$ cat config.mk
export PLATFORM = ihp-sg13g2
export DESIGN_NAME = vga_pixel_renderer
export DESIGN_NICKNAME = d
export VERILOG_FILES = /design/src/rtl/vga_pixel_renderer.sv
export SDC_FILE = /design/constraint.sdc
export NUM_CORES = 1
export LEC_CHECK = 0
export ABC_AREA = 1
export BUFFER_PORTS_ARGS = -buffer_cell sg13g2_buf_2
export CORE_UTILIZATION = 42
export CTS_BUF_LIST = sg13g2_buf_8 sg13g2_buf_16
export CTS_CLUSTER_DIAMETER = 200
export CTS_CLUSTER_SIZE = 4
export DETAILED_ROUTE_END_ITERATION = 10
export PLACE_DENSITY = 0.78
export SLEW_MARGIN = 20
export SYNTH_ARGS = -nofsm -noshare
export SYNTH_HDL_FRONTEND = slang
export SYNTH_SLANG_ARGS = --single-unit
export TNS_END_PERCENT = 1
$ cat constraint.sdc
create_clock -name clock_25 -period 0.8 [get_ports clock_25]
set_clock_uncertainty 0.05 [all_clocks]
set_input_delay 0 -clock clock_25 [delete_from_list [all_inputs] [get_ports clock_25]]
set_output_delay 0 -clock clock_25 [all_outputs]
set_load 0.005 [all_outputs]
$ cat src/rtl/vga_pixel_renderer.sv
// Two-stage VGA colour pipeline: pixel -> game cell -> layered RGB, with syncs delayed to match.
// Optional build macro RENDER_BLINK_EN adds the game-over head/body blink counter.
module vga_pixel_renderer #(
  parameter int CELL_SHIFT   = 3,
  parameter int BLINK_FRAMES = 15,
  parameter int COLS         = 80,
  parameter int ROWS         = 60
) (
  input  logic       clock_25,
  input  logic       reset,
  input  logic [9:0] X,
  input  logic [9:0] Y,
  input  logic       display_area,
  input  logic       h_sync_in,
  input  logic       v_sync_in,
  input  logic       frame_tik,
  input  logic [6:0] snake_head_x,
  input  logic [6:0] snake_head_y,
  input  logic [6:0] fruit_x,
  input  logic [6:0] fruit_y,
  input  logic       body_hit,
  input  logic       number_pixel,
  input  logic       start,
  input  logic       game_over,
  output logic [7:0] VGA_R,
  output logic [7:0] VGA_G,
  output logic [7:0] VGA_B,
  output logic       VGA_HS,
  output logic       VGA_VS,
  output logic       VGA_BLANK_N
);

  typedef enum logic [1:0] {
    ST_IDLE = 2'd0,
    ST_PLAY = 2'd1,
    ST_OVER = 2'd2
  } state_e;

  localparam logic [23:0] RGB_BLACK  = 24'h000000;
  localparam logic [23:0] RGB_WHITE  = 24'hFFFFFF;
  localparam logic [23:0] RGB_GREY   = 24'h808080;
  localparam logic [23:0] RGB_YELLOW = 24'hFFFF00;
  localparam logic [23:0] RGB_GREEN  = 24'h00C000;
  localparam logic [23:0] RGB_RED    = 24'hFF0000;
  localparam logic [23:0] RGB_BG     = 24'h101030;

  localparam logic [6:0] LAST_COL = 7'(COLS - 1);
  localparam logic [6:0] LAST_ROW = 7'(ROWS - 1);

  // The blink counter is 5 bits wide, so the half-period must fit in it.
  if (BLINK_FRAMES < 1 || BLINK_FRAMES > 32) begin : g_bad_blink_frames
    $error("BLINK_FRAMES must be in 1..32");
  end

  state_e state_q;

  logic [6:0] cell_x_s;
  logic [6:0] cell_y_s;
  logic       head_eq_d, fruit_eq_d, border_d;
  logic       head_eq_q, fruit_eq_q, border_q;
  logic       de1_q, hs1_q, vs1_q;

  logic [23:0] rgb_d;
  logic [23:0] rgb_q;
  logic        hs2_q, vs2_q, blank_q;

  logic        not_idle_s;
  logic        blink_red_s;

  assign cell_x_s = 7'(X >> CELL_SHIFT);
  assign cell_y_s = 7'(Y >> CELL_SHIFT);

  always_comb begin
    head_eq_d  = (cell_x_s == snake_head_x) && (cell_y_s == snake_head_y);
    fruit_eq_d = (cell_x_s == fruit_x) && (cell_y_s == fruit_y);
    border_d   = (cell_x_s == 7'd0) || (cell_x_s == LAST_COL) ||
                 (cell_y_s == 7'd0) || (cell_y_s == LAST_ROW);
  end

  always_ff @(posedge clock_25) begin
    if (reset) begin
      head_eq_q  <= 1'b0;
      fruit_eq_q <= 1'b0;
      border_q   <= 1'b0;
      de1_q      <= 1'b0;
      hs1_q      <= 1'b1;
      vs1_q      <= 1'b1;
    end else begin
      head_eq_q  <= head_eq_d;
      fruit_eq_q <= fruit_eq_d;
      border_q   <= border_d;
      de1_q      <= display_area;
      hs1_q      <= h_sync_in;
      vs1_q      <= v_sync_in;
    end
  end

  // Display state only moves on a frame tick, so a visible frame never mixes states.
  always_ff @(posedge clock_25) begin
    if (reset) begin
      state_q <= ST_IDLE;
    end else if (frame_tik) begin
      case (state_q)
        ST_IDLE: state_q <= start ? ST_PLAY : ST_IDLE;
        ST_PLAY: state_q <= game_over ? ST_OVER : ST_PLAY;
        ST_OVER: state_q <= (!start && !game_over) ? ST_IDLE : ST_OVER;
        default: state_q <= ST_IDLE;
      endcase
    end else begin
      state_q <= state_q;
    end
  end

`ifdef RENDER_BLINK_EN
  localparam logic [4:0] BLINK_LAST = 5'(BLINK_FRAMES - 1);

  logic [4:0] blink_cnt_q;
  logic       blink_phase_q;

  // Counts only while OVER persists across a tick; any other tick (entry, exit, IDLE, PLAY) clears it.
  always_ff @(posedge clock_25) begin
    if (reset) begin
      blink_cnt_q   <= 5'd0;
      blink_phase_q <= 1'b0;
    end else if (frame_tik) begin
      if ((state_q == ST_OVER) && (start || game_over)) begin
        if (blink_cnt_q == BLINK_LAST) begin
          blink_cnt_q   <= 5'd0;
          blink_phase_q <= ~blink_phase_q;
        end else begin
          blink_cnt_q   <= blink_cnt_q + 5'd1;
          blink_phase_q <= blink_phase_q;
        end
      end else begin
        blink_cnt_q   <= 5'd0;
        blink_phase_q <= 1'b0;
      end
    end else begin
      blink_cnt_q   <= blink_cnt_q;
      blink_phase_q <= blink_phase_q;
    end
  end

  assign blink_red_s = (state_q == ST_OVER) && blink_phase_q;
`else
  assign blink_red_s = (state_q == ST_OVER);
`endif

  assign not_idle_s = (state_q != ST_IDLE);

  // body_hit and number_pixel arrive one cycle after X/Y, so they meet the stage-1 flags here.
  always_comb begin
    rgb_d = RGB_BG;
    if (!de1_q) begin
      rgb_d = RGB_BLACK;
    end else if (number_pixel) begin
      rgb_d = RGB_WHITE;
    end else if (border_q) begin
      rgb_d = RGB_GREY;
    end else if (head_eq_q && not_idle_s) begin
      rgb_d = blink_red_s ? RGB_RED : RGB_YELLOW;
    end else if (body_hit && not_idle_s) begin
      rgb_d = blink_red_s ? RGB_RED : RGB_GREEN;
    end else if (fruit_eq_q && (state_q == ST_PLAY)) begin
      rgb_d = RGB_RED;
    end else begin
      rgb_d = RGB_BG;
    end
  end

  always_ff @(posedge clock_25) begin
    if (reset) begin
      rgb_q   <= 24'h000000;
      hs2_q   <= 1'b1;
      vs2_q   <= 1'b1;
      blank_q <= 1'b0;
    end else begin
      rgb_q   <= rgb_d;
      hs2_q   <= hs1_q;
      vs2_q   <= vs1_q;
      blank_q <= de1_q;
    end
  end

  assign VGA_R       = rgb_q[23:16];
  assign VGA_G       = rgb_q[15:8];
  assign VGA_B       = rgb_q[7:0];
  assign VGA_HS      = hs2_q;
  assign VGA_VS      = vs2_q;
  assign VGA_BLANK_N = blank_q;

endmodule

==> results.toml <==
[timing]
min_period_ns = 0.792
drv_fanout = 0
final-max-slew-violation-count = 0
period_share_pct = 99.1
rsz0062_at_grt = "yes"
fmax_mhz = 1260
finalSetupViolCount = 0
worst_pin_slew_ns = 0.120
slew_headroom_pct = 95.2
finalHoldViolations = 0
finalWorstSetupSlack_ns = 0.00752

[worst_setup_path]
worstSetupStartpointType = "flop"
crit_chain = "nor2b_2 > nand3_1 > nand2_2 > nand3_1 > nand2_1"
reg2reg_depth = 5
worstSetupEndpointType = "flop"
critPathRequiredTime_ns = 0.77
slowest_delay_ns = 0.21
timing.rr.end = "rgb_q[22]"
path_max_fanout = 6
arrival_ns = 0.76
cp_slowest_cell = "dfrbpq_2"
r2r_setup_slack_ns = 0.008
crit_top_cell = "nand3_1"
rr_startpoint = "state_q[0]"
crit_type = "reg2reg"

[place]
post-dp-hpwl_um = 4810
preCtsSetupSlack_ns = 0.0112
io_buffers = 78
placed_area_um2 = 3230
gp_congestion = 0.582

[finish]
final_nets = 352
num_antenna_cells = 0
drive_gt1_share_pct = 33.2
final_area_um2 = 3460
most-common-layout-cells = "buf_2, nand2_1, nor2_1, inv_1, tiehi"
layout_commonest_cell = "buf_2"
syn_to_final_growth_pct = 40.7

[worst_hold_path]
hold_depth = 3
worstHoldStart = "number_pixel"
min_to = "rgb_q[6]"
hold_path.class = "in2reg"

[synth]
yosysWarnings = 1
syn_area_um2 = 2460
synthTopCellsByArea = "dfrbpq_1, nand2_1, nor2_1"
synth-seq-area-share_pct = 41.8
synth_top_area_share_pct = 41.8
postSynthAreaPerCell_um2 = 12.6
ys_types = 22
ys_ff_latch = 21
syn_inst = 195
synth_top_area_cell = "dfrbpq_1"
ys.flop_type = "dfrbpq_1"

[global_route]
grt_max_degree = 9
track_usage_pct = 6.28
grt_pass1_wl_um = 8440
overflow = 0
antenna_found_initial = 0
grt_pass1_vias = 1384

[routing]
drt_iter0_drc = 81
vias = 1312
drtAntennaViolNets = 0
wirelength_um = 5570
drc_errors = 0
drtPass1Iterations = 4
viasPerCell = 4.45
post_drt_wl_per_cell_um = 18.9

[die]
nWellTaps = 0
fp.coreArea_um2 = 5450
die_area_um2 = 12400
io_pins = 85
die_w_um = 112
fp.dieH_um = 112
rows = 19
initial_utilization_pct = 45.2

[cts]
cts_root_buffer = "buf_8"
cts_buffers = 5
htreeDepth = 2
clk_path_buf_depth = 2
clk_transition_reported_paths_ns = 0.03
cts_tree = "built"
clk-insertion-delay-late_ns = 0.14
cts_sinks = 21

[power_and_ir_drop]
p_per_area_nw_per_um2 = 733
leakagePower_nw = 142
power.total_mw = 2.54
p_sw_share_pct = 17.2
comb_power_share_pct = 13.7
ir_drop_uv = 5330
clockPowerShare_pct = 28.6
p_sw_mw = 0.437
pwr-share-seq_pct = 57.7
internal_power_mw = 2.10

[job]
cap_violations = 0

[run_status]
status = "finished clean"
==> layer usage <==
| layer | wire length (um) | GRT usage [%] |
|---|---|---|
| Metal2 | 2900 | 15.7 |
| Metal3 | 2500 | 9.92 |
| Metal4 | 165 | 0.193 |
| Metal5 | 0 | 0 |
==> flip-flops by register name (all words and copies together) (netlist names) <==
register	flops
rgb_q	10
state_q	2
VGA_BLANK_N	1
VGA_HS	1
VGA_VS	1
border_q	1
de1_q	1
fruit_eq_q	1
head_eq_q	1
hs1_q	1
vs1_q	1
==> worst max-delay path, delay by kind of cell, from the launching register on <==
family	cells	cell delay (ns)
flip-flops	1	0.21
AND/OR/NAND/NOR	5	0.42
==> worst max path at each step <==
stage	endpoint	from	slack (ns)	cells past startpoint
2_1_floorplan	rgb_q[22]	state_q[0]	0.07	5
3_3_place_gp	rgb_q[22]	state_q[0]	0.04	5
3_5_place_dp	rgb_q[23]	state_q[0]	0.01	5
4_1_cts	rgb_q[22]	state_q[0]	0.01	5
5_1_grt	rgb_q[22]	state_q[0]	-0.05	5
6_report	rgb_q[22]	state_q[0]	0.008	5
==> logic make-up (layout without fill, tap and decap cells) <==
kind of cell,count (synthesis),in the layout,synth area share [%]
AOI/OAI and AO/OA,30,30,11.7
other,1,21,0.295
and+or+nand+nor,93,93,29.8
DFF,21,21,41.8
xor gates and xnor gates,9,9,5.31
buffers and inverters,41,121,11.1
==> cells in the mapped netlist, types with 3 or more instances <==
| cell type | count |
|---|---|
| nand3_1 | 7 |
| nand2_1 | 34 |
| nand2b_1 | 8 |
| a21o_1 | 3 |
| a21oi_1 | 19 |
| a22oi_1 | 3 |
| o21ai_1 | 5 |
| inv_1 | 22 |
| xor2_1 | 6 |
| inv_2 | 3 |
| nor2_2 | 3 |
| nor2_1 | 34 |
| dfrbpq_1 | 21 |
| xnor2_1 | 3 |
| buf_1 | 14 |
==> final cells by class <==
type,count,area [um2]
clock buffers,5,118
inverters,27,171
flip-flops and latches,21,1030
clock inverters,3,16.3
multi-input cells,132,1160
tie cells,21,152
repair buffers,86,811
fillers,311,1980
==> timing repair <==
action	CTS	global route
endpoints found under the hold margin	6	0
resized for setup	1	3
endpoints found under the setup margin	1	5
setup buffers	0	1
hold buffers	5	0
pin swaps	0	1
==> power by group through the flow <==
stage	Sequential, mW	Combinational, mW	Clock [mW]
after global routing	1.47	0.389	0.786
after global placement	1.47	0.320	0
final	1.47	0.348	0.726
after detailed placement	1.47	0.327	0
after floorplan	1.47	0.157	0
after CTS	1.46	0.343	0.747
==> metrics by stage <==
step                      setup TNS (ns)  std cells  utilization (%)  hold WS [ns]
after global routing             -0.0736        295             63.6        0.0280
after detailed placement               0        281             59.2         0.104
after global placement                 0        281             59.2         0.104
after CTS                              0        294             63.2        0.0116
after floorplan                        0        215                -       0.00272
final                                  0        295             63.6        0.0178
No activity file was read; power rests on OpenSTA's default activity.
